`src/rtl/vx_fetch_pkg.sv`:
```
// Shared types for the instruction fetch stage.
// Context, request bundle and warp-id width helper.
package vx_fetch_pkg;

  localparam int FETCH_XLEN    = 32;
  localparam int FETCH_THREADS = 4;
  localparam int FETCH_UUID_W  = 44;
  localparam int FETCH_WARPS   = 4;

  function automatic int nw_width(input int n);
    return (n > 1) ? $clog2(n) : 1;
  endfunction

  localparam int FETCH_NW_W = nw_width(FETCH_WARPS);

  typedef struct packed {
    logic [FETCH_XLEN-1:0]    pc;
    logic [FETCH_THREADS-1:0] tmask;
    logic [FETCH_UUID_W-1:0]  uuid;
  } fetch_ctx_t;

  typedef struct packed {
    logic [FETCH_XLEN-3:0] addr;
    logic [FETCH_NW_W-1:0] tag;
  } fetch_req_t;

endpackage

```
`src/rtl/vx_fetch_tag_table.sv`:
```
// Per-warp fetch context storage.
// One write port, one asynchronous read port, no reset.
module vx_fetch_tag_table
  import vx_fetch_pkg::*;
#(
  parameter int NUM_WARPS = 4,
  parameter int NW_WIDTH  = 2
) (
  input  logic                clk,
  input  logic                we,
  input  logic [NW_WIDTH-1:0] waddr,
  input  fetch_ctx_t          wdata,
  input  logic [NW_WIDTH-1:0] raddr,
  output fetch_ctx_t          rdata
);

  fetch_ctx_t mem [NUM_WARPS];

  always_ff @(posedge clk) begin
    if (we) mem[waddr] <= wdata;
  end

  assign rdata = mem[raddr];

endmodule

```
`src/rtl/vx_fetch_stage.sv`:
```
// Instruction fetch stage: scheduler -> I-cache -> decode.
// One fetch in flight per warp; context rejoined by tag.
module vx_fetch_stage
  import vx_fetch_pkg::*;
#(
  parameter int NUM_WARPS     = 4,
  parameter int NUM_THREADS   = 4,
  parameter int XLEN          = 32,
  parameter int UUID_WIDTH    = 44,
  parameter int PERF_CTR_BITS = 44,
  localparam int NW_WIDTH     = nw_width(NUM_WARPS)
) (
  input  logic                     clk,
  input  logic                     reset,

  input  logic                     sched_valid,
  output logic                     sched_ready,
  input  logic [NW_WIDTH-1:0]      sched_wid,
  input  logic [XLEN-1:0]          sched_pc,
  input  logic [NUM_THREADS-1:0]   sched_tmask,
  input  logic [UUID_WIDTH-1:0]    sched_uuid,

  output logic                     icache_req_valid,
  input  logic                     icache_req_ready,
  output logic [XLEN-3:0]          icache_req_addr,
  output logic [NW_WIDTH-1:0]      icache_req_tag,

  input  logic                     icache_rsp_valid,
  output logic                     icache_rsp_ready,
  input  logic [31:0]              icache_rsp_data,
  input  logic [NW_WIDTH-1:0]      icache_rsp_tag,

  output logic                     fetch_valid,
  input  logic                     fetch_ready,
  output logic [NW_WIDTH-1:0]      fetch_wid,
  output logic [XLEN-1:0]          fetch_pc,
  output logic [NUM_THREADS-1:0]   fetch_tmask,
  output logic [UUID_WIDTH-1:0]    fetch_uuid,
  output logic [31:0]              fetch_instr,

  output logic                     busy,
  output logic [PERF_CTR_BITS-1:0] perf_fetch_stalls
);

  logic [NUM_WARPS-1:0] pending;
  logic [NUM_WARPS-1:0] pending_n;
  logic                 req_valid;
  fetch_req_t           req;
  fetch_ctx_t           wr_ctx;
  fetch_ctx_t           rd_ctx;
  logic                 sched_fire;
  logic                 rsp_fire;

  assign sched_ready = !pending[sched_wid]
                    && (!req_valid || icache_req_ready);
  assign sched_fire  = sched_valid && sched_ready;

  assign icache_rsp_ready = !fetch_valid || fetch_ready;
  assign rsp_fire         = icache_rsp_valid && icache_rsp_ready;

  assign wr_ctx.pc    = sched_pc;
  assign wr_ctx.tmask = sched_tmask;
  assign wr_ctx.uuid  = sched_uuid;

  vx_fetch_tag_table #(
    .NUM_WARPS (NUM_WARPS),
    .NW_WIDTH  (NW_WIDTH)
  ) u_tag_table (
    .clk   (clk),
    .we    (sched_fire),
    .waddr (sched_wid),
    .wdata (wr_ctx),
    .raddr (icache_rsp_tag),
    .rdata (rd_ctx)
  );

  // A warp cannot be scheduled while its own response fires,
  // so set and clear never target the same bit.
  always_comb begin
    pending_n = pending;
    if (rsp_fire)   pending_n[icache_rsp_tag] = 1'b0;
    if (sched_fire) pending_n[sched_wid]      = 1'b1;
  end

  always_ff @(posedge clk) begin
    if (reset) pending <= '0;
    else       pending <= pending_n;
  end

  always_ff @(posedge clk) begin
    if (reset)                 req_valid <= 1'b0;
    else if (sched_fire)       req_valid <= 1'b1;
    else if (icache_req_ready) req_valid <= 1'b0;
  end

  always_ff @(posedge clk) begin
    if (sched_fire) begin
      req.addr <= sched_pc[XLEN-1:2];
      req.tag  <= sched_wid;
    end
  end

  assign icache_req_valid = req_valid;
  assign icache_req_addr  = req.addr;
  assign icache_req_tag   = req.tag;

  always_ff @(posedge clk) begin
    if (reset)            fetch_valid <= 1'b0;
    else if (rsp_fire)    fetch_valid <= 1'b1;
    else if (fetch_ready) fetch_valid <= 1'b0;
  end

  always_ff @(posedge clk) begin
    if (rsp_fire) begin
      fetch_wid   <= icache_rsp_tag;
      fetch_pc    <= rd_ctx.pc;
      fetch_tmask <= rd_ctx.tmask;
      fetch_uuid  <= rd_ctx.uuid;
      fetch_instr <= icache_rsp_data;
    end
  end

  assign busy = (|pending) || req_valid || fetch_valid;

  always_ff @(posedge clk) begin
    if (reset)
      perf_fetch_stalls <= '0;
    else if (sched_valid && !sched_ready)
      perf_fetch_stalls <= perf_fetch_stalls
                         + PERF_CTR_BITS'(1);
  end

  always @(posedge clk) begin
    if (!reset && rsp_fire)
      rsp_tag_pending: assert (pending[icache_rsp_tag]);
    if (!reset && sched_fire)
      sched_pc_aligned: assert (sched_pc[1:0] == 2'b00);
  end

endmodule

```
`config.mk`:
```
export PLATFORM = ihp-sg13g2
export DESIGN_NAME = vx_fetch_stage
export DESIGN_NICKNAME = d
export VERILOG_FILES = /design/src/rtl/vx_fetch_pkg.sv /design/src/rtl/vx_fetch_tag_table.sv /design/src/rtl/vx_fetch_stage.sv
export SDC_FILE = /design/constraint.sdc
export NUM_CORES = 1
export LEC_CHECK = 0
export BUFFER_PORTS_ARGS = -buffer_cell sg13g2_buf_2
export CAP_MARGIN = 20
export CORE_MARGIN = 20
export CORE_UTILIZATION = 29
export DETAILED_ROUTE_END_ITERATION = 10
export PLACE_DENSITY = 0.55
export SYNTH_ARGS = -nofsm -noshare
export SYNTH_HDL_FRONTEND = slang
export SYNTH_SLANG_ARGS = --single-unit
```
`constraint.sdc`:
```
create_clock -name clk -period 1.8 [get_ports clk]
set_input_delay 0.18 -clock clk [delete_from_list [all_inputs] [get_ports clk]]
set_output_delay 0.18 -clock clk [all_outputs]
set_load 0.005 [all_outputs]
```
==> results.txt, run 1 <==
area delta synth->final = 28.31%
mux cell area share after synthesis = 28.11%
largest area contributor in the netlist = dfrbpq_1
Final nets = 2614
Tmin final = 1.586 ns
post-detail-place hpwl = 61.67 mm
WL final = 80.75 mm
final worst-path cycle share = 88.12%
post-synthesis xor/xnor area fraction = 0.3470%
cell count after synthesis = 1464
Req. time, crit path = 2.01 ns
post-synthesis area per instance = 28.57 um^2
Crit Path Category = flip-flop to flip-flop
Port Buffers = 316
Synth top area share = 60.44%
clk sinks = 516
vias per inst = 5.346
# fillers = 8446
Post-CTS Setup Repair Bufs = 0
DR WL Metal3 = 38.68 mm
yosys warns = 1
Hold Vio Cnt, Final = 0
CORE AREA = 0.1419 mm^2
Final setup viols = 0
skew final = 0.01100 ns
Antenna diodes = 0
synthesized-area fraction occupied by and/or/nand/nor cells = 3.761%
FMAX = 630.5 MHz
RSZ-0062 raised after global routing = no
Wirelength per Cell = 32.22 um
RePlAce Congestion = 0.5511
status = finished, violations left
Site Rows = 99
relative slew slack = 87.36%
Top Ports = 317
Worst VDD drop = 12800 uV
Die W = 419.8 um
drt first pass iters = 4
DRT Metal2 WL = 41.80 mm
slew at the pin closest to its max-slew limit = 0.3168 ns
area of the die = 0.1762 mm^2
Metal4 wire length = 278 um
CTS buffer count = 82
HP Class = input port to flip-flop
largest family of logic cells by synthesized area = multiplexers
pin count of the biggest net entering global routing = 17
largest cells by area after synthesis = dfrbpq_1, mux2_1, mux4_1
max layer used = Metal4
Core Util, Final = 37.82%
drt initial violations = 356
register area = 0.02528 mm^2
CP endpoint kind = flip-flop
max_cap viols = 0
area of the multi-input gates = 0.01397 mm^2
fin. max-slew vios = 0
setup TNS = 0 ns
Starting Density = 29.47%
Data arrival, critical path = 1.79 ns
routed vias = 13400
ratio of cells with drive above 1 in the final layout = 20.23%
FF+latch count, synth = 516
CTS Buffer Depth = 3
Netlist cell types = 33
GR Overflow Total = 0
clock-pin slew on the worst setup and hold paths = 0.02 ns
Power Density = 651.4 mW/mm^2
H-tree level count = 4
CTS Root Cell = buf_16
failing checks = fanout limit
Tap Count = 0
Worst Setup Start Kind = flip-flop
Compound-Gate Fraction of Synth Area = 1.189%
antenna violations before repair = 0
CTS tree = done
sequential area share after synthesis = 60.44%
first-pass GRT wire length = 120.2 mm
Pleak = 5937 nW
Syn Std Cell Area = 0.04183 mm^2
vias in the first global route = 15360
pins over their fanout limit = 1
DRC errors left = 0
GR Util All Layers = 5.924%
Skew-Pair Late Insertion Delay = 0.34 ns
CP max FO = 8
DRT antenna net count = 0
Die Y = 419.8 um
most frequent cells in the layout = dfrbpq_1, tiehi, mux2_1, buf_2, dlygate4sd3_1
cells in the mapped netlist:
cell type  number
a21o_1          1
nor3_1          5
nand3b_1        3
xor2_1          4
nand2_1        18
o21ai_1        25
buf_16         24
mux4_1         80
dfrbpq_1      516
nand3_1        14
nor2b_1        12
nand4_1        18
xnor2_1         6
or3_1          14
nor2_1         31
a21oi_2         4
nor4_1          5
inv_1          23
or4_1           2
nand2b_1        5
and2_1          1
a21oi_1        22
buf_1          65
or2_1           3
buf_2          29
mux2_1        480
and3_2          1
nor3_2         11
buf_8          17
and4_1          4
tiehi           1
nor4_2          5
buf_4          15
sequential cells by signal, summed over array words and instances (netlist names):
| register | count |
|---|---|
| fetch_instr | 32 |
| fetch_pc | 32 |
| fetch_tmask | 4 |
| fetch_uuid | 44 |
| fetch_valid | 1 |
| fetch_wid | 2 |
| icache_req_addr | 30 |
| icache_req_tag | 2 |
| icache_req_valid | 1 |
| pending | 4 |
| perf_fetch_stalls | 44 |
| u_tag_table.mem | 320 |
repair_timing:
action,4_1_cts,5_1_grt
hold buffers,90,12
hold endpoints to repair,218,26
resized for setup,0,0
power by group:
part / switching, mW / internal, mW
clock: 3.70 / 7.82
combinational: 1.32 / 2.42
sequential: 0.874 / 18.8
metal layers:
layer	global-route usage, %	vias up
Metal3	10.49	56
Metal5	0	-
Metal2	13.45	6013
Metal4	0	0
Metal1	-	7329
critical path, cell delays in order (launching register included):
cell and delay (ns):
dfrbpq_1 0.21, nor2b_1 0.17, or3_1 0.14, buf_1 0.12
buf_1 0.17, nand4_1 0.14, buf_4 0.12, buf_1 0.14
or4_1 0.19, a21oi_2 0.07
final cells by class:
class / instances / share of cell area, %
clock buffers: 97 / 8.198
clock inverters: 1 / 0.02028
inverters: 23 / 0.2333
multi-input cells: 774 / 26.04
flip-flops and latches: 516 / 47.10
tie cells: 516 / 6.978
repair buffers: 579 / 11.43
path summary, 6_finish.rpt:
path	end	from	slack (ns)	cells after the start
max	perf_fetch_stalls[30]	icache_req_valid	0.21	9
min	u_tag_table.mem[1][23]	sched_uuid[23]	0.07	2
max reg2reg	perf_fetch_stalls[30]	icache_req_valid	0.21	9
min reg2reg	icache_req_tag[1]	icache_req_tag[1]	0.29	2
kinds of logic after synthesis:
| kind of cell | after synthesis |
|---|---|
| buffers and inverters | 173 |
| AOI/OAI and AO/OA | 52 |
| muxes | 560 |
| other | 1 |
| DFF | 516 |
| xor gates and xnor gates | 10 |
| and+or+nand+nor | 152 |
stage by stage:
stage	hold WS [ns]	cell area, um^2	std cells	power, mW	setup slack (ns)
6_report	0.07158	53670	2506	34.96	0.2139
4_1_cts	0.001550	53470	2494	35.31	0.2004
3_3_place_gp	0.2748	47590	2306	23.37	0.1653
2_1_floorplan	0.2702	45560	1979	21.89	0.4881
5_1_grt	0.0006054	53670	2506	36.20	0.08919
3_5_place_dp	0.2893	47590	2306	23.50	0.1453
(Power assumes the default switching activity.)
==> run 2, diff against run 1 <==
==> constraint.sdc (replaced) <==
create_clock -name clk -period 1.8 [get_ports clk]
set_input_delay 0 -clock clk [delete_from_list [all_inputs] [get_ports clk]]
set_output_delay 0 -clock clk [all_outputs]
set_load 0.005 [all_outputs]
==> run 2 against run 1 <==
The run still ends with fanout limit unresolved. Via count grew 1.7%. Design area grew 0.57%. Routed wire length is 1.7% higher. Die area did not move. Power up 0.19%. Register-to-register slack better by 0.02 ns. Clock power about the same. Combinational power hardly changed. Clock-buffer cell count stayed put. Critical endpoint unchanged. Largest cell class unchanged. Highest routed layer unchanged.
==> results.txt, run 2 (synthesis results as in run 1) <==
DRT antenna net count = 0
DRC errors left = 0
most frequent cells in the layout = dfrbpq_1, tiehi, mux2_1, buf_2, dlygate4sd3_1
antenna violations before repair = 0
drt first pass iters = 4
GR Overflow Total = 0
Final nets = 2634
Starting Density = 29.47%
hold depth = 3
CTS Buffer Depth = 3
Die Y = 419.8 um
GR Util All Layers = 5.989%
max reg flops = 320
RSZ-0062 raised after global routing = no
CTS tree = done
post-detail-place hpwl = 61.43 mm
clk sinks = 516
FF-to-FF path depth = 7
Skew-Pair Late Insertion Delay = 0.36 ns
Top Ports = 317
Antenna diodes = 0
CP endpoint kind = flip-flop
Core Util, Final = 38.04%
largest register by flop count = u_tag_table.mem
Hold Vio Cnt, Final = 0
setup TNS = 0 ns
CTS buffer count = 82
Post-CTS Setup Repair Bufs = 0
routed vias = 13620
Die W = 419.8 um
area of the die = 0.1762 mm^2
final worst-path cycle share = 87.07%
Pleak = 5921 nW
slew at the pin closest to its max-slew limit = 0.3387 ns
Site Rows = 99
fin. max-slew vios = 0
failing checks = fanout limit
Tmin final = 1.567 ns
RePlAce Congestion = 0.5488
Final setup viols = 0
Crit Path Category = flip-flop to flip-flop
ratio of cells with drive above 1 in the final layout = 19.83%
CTS Root Cell = buf_16
largest registers = u_tag_table.mem: 320 flops, fetch_uuid: 44 flops, perf_fetch_stalls: 44 flops
H-tree level count = 4
Reg2Reg Setup Slack = 0.23 ns
# fillers = 8463
max_cap viols = 0
CORE AREA = 0.1419 mm^2
HP Class = input port to flip-flop
vias in the first global route = 15490
FMAX = 638.1 MHz
CP max FO = 8
Worst Setup Start Kind = flip-flop
pins over their fanout limit = 1
pin count of the biggest net entering global routing = 17
clock-pin slew on the worst setup and hold paths = 0.02 ns
area delta synth->final = 29.05%
Power Density = 648.9 mW/mm^2
Req. time, crit path = 2.01 ns
drt initial violations = 433
first-pass GRT wire length = 121.6 mm
vias per inst = 5.392
Data arrival, critical path = 1.78 ns
status = finished, violations left
skew final = 0.03178 ns
relative slew slack = 86.49%
WL final = 82.11 mm
Port Buffers = 316
Worst VDD drop = 8592 uV
Tap Count = 0
Wirelength per Cell = 32.50 um
## run 2: changes by cell type in the layout (fill, tap and decap cells not counted), sizes merged
cell,delta
buf,+3
dlygate4sd3,+17
## run 2: routing by layer
| layer | part of all wire [%] | global-route usage (%) | up-vias | wire, um |
|---|---|---|---|---|
| Metal3 | 46 | 10.15 | 80 | 38020 |
| Metal2 | 53 | 14.17 | 6173 | 43870 |
| Metal1 | - | - | 7367 | - |
| Metal4 | 0.26 | 0 | 0 | 211 |
| Metal5 | 0 | 0 | - | 0 |
## run 2: area by class of cell
class                           count  area (um^2)  area share, %
Clock inverter                      1        10.89        0.02017
Tie cell                          516         3745          6.938
Inverter                           23        125.2         0.2319
Multi-Input combinational cell    774        13970          25.89
Clock buffer                       97         4400          8.152
Sequential cell                   516        25280          46.83
Timing Repair Buffer              599         6443          11.94
## run 2: per-stage QoR
step / worst slack [ns] / power (mW) / instance area, um^2 / hold WS [ns] / std cells
final: 0.2328 / 35.03 / 53970 / 0.1952 / 2526
after CTS: 0.2197 / 35.35 / 53970 / 0.1127 / 2526
after global routing: 0.08424 / 36.27 / 53970 / 0.05934 / 2526
after floorplan: 0.5262 / 21.89 / 45560 / 0.07239 / 1979
after detailed placement: 0.2377 / 23.49 / 47620 / 0.1841 / 2309
after global placement: 0.2723 / 23.37 / 47620 / 0.1788 / 2309
## run 2: repair_timing
action / CTS / global route
resized for setup: 0 / 0
hold buffers: 119 / 0
hold endpoints to repair: 396 / 0
## run 2: path summary, 6_finish.rpt
kind | from | to
worst max register to register | perf_fetch_stalls[3] | perf_fetch_stalls[30]
worst min-delay path | icache_rsp_tag[0] | fetch_pc[31]
worst min register to register | icache_req_tag[1] | icache_req_tag[1]
worst max-delay path | perf_fetch_stalls[3] | perf_fetch_stalls[30]
## run 2: critical path: stages (launching register included)
cell      delay (ns)
dfrbpq_1        0.23
nand4_1         0.23
nor3_2          0.21
nand4_1         0.22
buf_8           0.14
buf_1           0.14
or4_1           0.20
a21oi_2         0.07
## run 2: power breakdown
| part | total [mW] | switching, mW | internal (mW) |
|---|---|---|---|
| sequential | 19.7 | 0.874 | 18.8 |
| combinational | 3.77 | 1.33 | 2.44 |
| clock | 11.6 | 3.74 | 7.82 |
| total | 35.0 | 5.94 | 29.1 |
==> run 3, diff against run 2 <==
--- a/config.mk
+++ b/config.mk
@@ -5,7 +5,7 @@
 export SDC_FILE = /design/constraint.sdc
 export NUM_CORES = 1
 export LEC_CHECK = 0
-export BUFFER_PORTS_ARGS = -buffer_cell sg13g2_buf_2
+export BUFFER_PORTS_ARGS = -buffer_cell sg13g2_buf_1
 export CAP_MARGIN = 20
 export CORE_MARGIN = 20
 export CORE_UTILIZATION = 29
==> run 3 against run 2 <==
The flow still finishes with violations (fanout limit). Register-to-register slack worse by 0.06 ns. Final cell count fell by 0.32%. Fmax decreased by 3.5%. First-iteration DRC count decreased by 28%. Highest routed layer is now Metal5.
==> results.txt, run 3 (synthesis results as in run 1) <==
Pleak = 5948 nW
antenna violations before repair = 0
RePlAce Congestion = 0.5506
slew at the pin closest to its max-slew limit = 0.4462 ns
fin. max-slew vios = 0
HP Start = sched_wid[1]
Final setup viols = 0
Final nets = 2626
max reg flops = 320
Post-CTS Setup Repair Bufs = 0
vias in the first global route = 15420
clock-pin slew on the worst setup and hold paths = 0.02 ns
CP max FO = 8
reg-to-reg endpoint = perf_fetch_stalls[34]
ratio of cells with drive above 1 in the final layout = 6.910%
Skew-Pair Late Insertion Delay = 0.34 ns
Post-Layout Cell Count = 2518
Crit Path Category = flip-flop to flip-flop
DR WL Metal3 = 38.91 mm
area delta synth->final = 27.07%
vias per inst = 5.337
Design Area, Final = 0.05315 mm^2
DRT Metal2 WL = 41.81 mm
area of the die = 0.1762 mm^2
largest registers = u_tag_table.mem: 320 flops, fetch_uuid: 44 flops, perf_fetch_stalls: 44 flops
hold depth = 4
CP endpoint kind = flip-flop
Worst VDD drop = 5651 uV
Tap Count = 0
CORE AREA = 0.1419 mm^2
Starting Density = 29.47%
slowest stage cell, crit path = nand4_1
post-detail-place hpwl = 60.94 mm
Antenna diodes = 0
CTS buffer count = 82
Die Y = 419.8 um
routed vias = 13440
Comb power frac = 10.1%
WL final = 81.11 mm
Data arrival, critical path = 1.82 ns
DRC errors left = 0
Final WS setup = 0.1753 ns
failing checks = fanout limit
pin count of the biggest net entering global routing = 17
first-pass GRT wire length = 121.1 mm
Tmin final = 1.625 ns
critical path buffer and inverter count = 1
Crit path max-delay family = simple AND/OR/NAND/NOR gates
drt initial violations = 313
Core Util, Final = 37.45%
pre-CTS WS = 0.1683 ns
drt first pass iters = 4
FMAX = 615.5 MHz
Site Rows = 99
Req. time, crit path = 2.00 ns
crit-path cells = nand4_1 > nor2_1 > nand4_1 > buf_1 > or3_1 > a21oi_1
Top Ports = 317
Reg power frac = 56.7%
worst hold slack = 0.08414 ns
FF-to-FF path depth = 6
CTS Buffer Depth = 3
pins over their fanout limit = 1
Worst Setup Start Kind = flip-flop
GR Overflow Total = 0
CTS tree = done
Wirelength per Cell = 32.21 um
GR Util All Layers = 5.969%
clk sinks = 516
CP peak stage delay = 0.27 ns
Metal4 wire length = 383 um
setup TNS = 0 ns
Post-DP Area = 0.04681 mm^2
Port Buffers = 316
dpl cells = 2302
skew final = 0.007608 ns
Die W = 419.8 um
Hold Vio Cnt, Final = 0
final worst-path cycle share = 90.26%
Final Power = 34.72 mW
largest register by flop count = u_tag_table.mem
Crit path top cell by count = nand4_1
CTS resizes = 0
status = finished, violations left
internal power = 28.86 mW
max_cap viols = 0
Reg2Reg Setup Slack = 0.18 ns
clock share of power = 33.2%
H-tree level count = 4
RSZ-0062 raised after global routing = no
Psw = 5.845 mW
HP Class = input port to flip-flop
CTS Root Cell = buf_16
most frequent cells in the layout = dfrbpq_1, tiehi, mux2_1, buf_1, dlygate4sd3_1
switch share = 16.84%
DRT antenna net count = 0
worst r2r src = perf_fetch_stalls[12]
Power Density = 653.2 mW/mm^2
relative slew slack = 82.20%
Hold EP = pending[2]
[run 3: repair_timing]
item	CTS	global route
endpoints found under the setup margin	0	0
endpoints found under the hold margin	389	0
hold buffers	118	0
[run 3: per-layer routing]
layer   share of wire (%)  up-vias  track usage [%]
Metal4               0.47        2                0
Metal2                 52     6002            13.64
Metal3                 48       68            10.51
Metal5             0.0062        -                0
Metal1                  -     7366                -
[run 3: power by group through the flow]
stage | Clock [mW] | Sequential (mW) | Combinational (mW)
final | 11.5 | 19.7 | 3.52
after detailed placement | 0 | 19.8 | 3.42
after global routing | 12.2 | 19.9 | 3.91
after CTS | 11.7 | 19.7 | 3.62
after global placement | 0 | 19.7 | 3.40
after floorplan | 0 | 19.5 | 2.37
[run 3: layout make-up]
| cell class | count | area [um^2] |
|---|---|---|
| clock buffers | 97 | 4400 |
| clock inverters | 1 | 10.89 |
| fillers | 8490 | 88760 |
| inverters | 23 | 125.2 |
| multi-input cells | 774 | 13970 |
| flip-flops and latches | 516 | 25280 |
| tie cells | 516 | 3745 |
| repair buffers | 591 | 5616 |
[run 3: how the worst max path moves through the flow]
stage	start	endpoint	cells after the start
global route	perf_fetch_stalls[12]	perf_fetch_stalls[30]	6
floorplan	perf_fetch_stalls[3]	perf_fetch_stalls[39]	8
detailed placement	perf_fetch_stalls[12]	perf_fetch_stalls[34]	6
global placement	perf_fetch_stalls[12]	perf_fetch_stalls[24]	6
CTS	perf_fetch_stalls[12]	perf_fetch_stalls[30]	6
finish	perf_fetch_stalls[12]	perf_fetch_stalls[34]	6
[run 3: tightest hold or removal path: cells and delay by family]
family,cells,cell delay [ns]
simple gates,1,0.07
buf+inv,2,0.26
compound gates,1,0.05
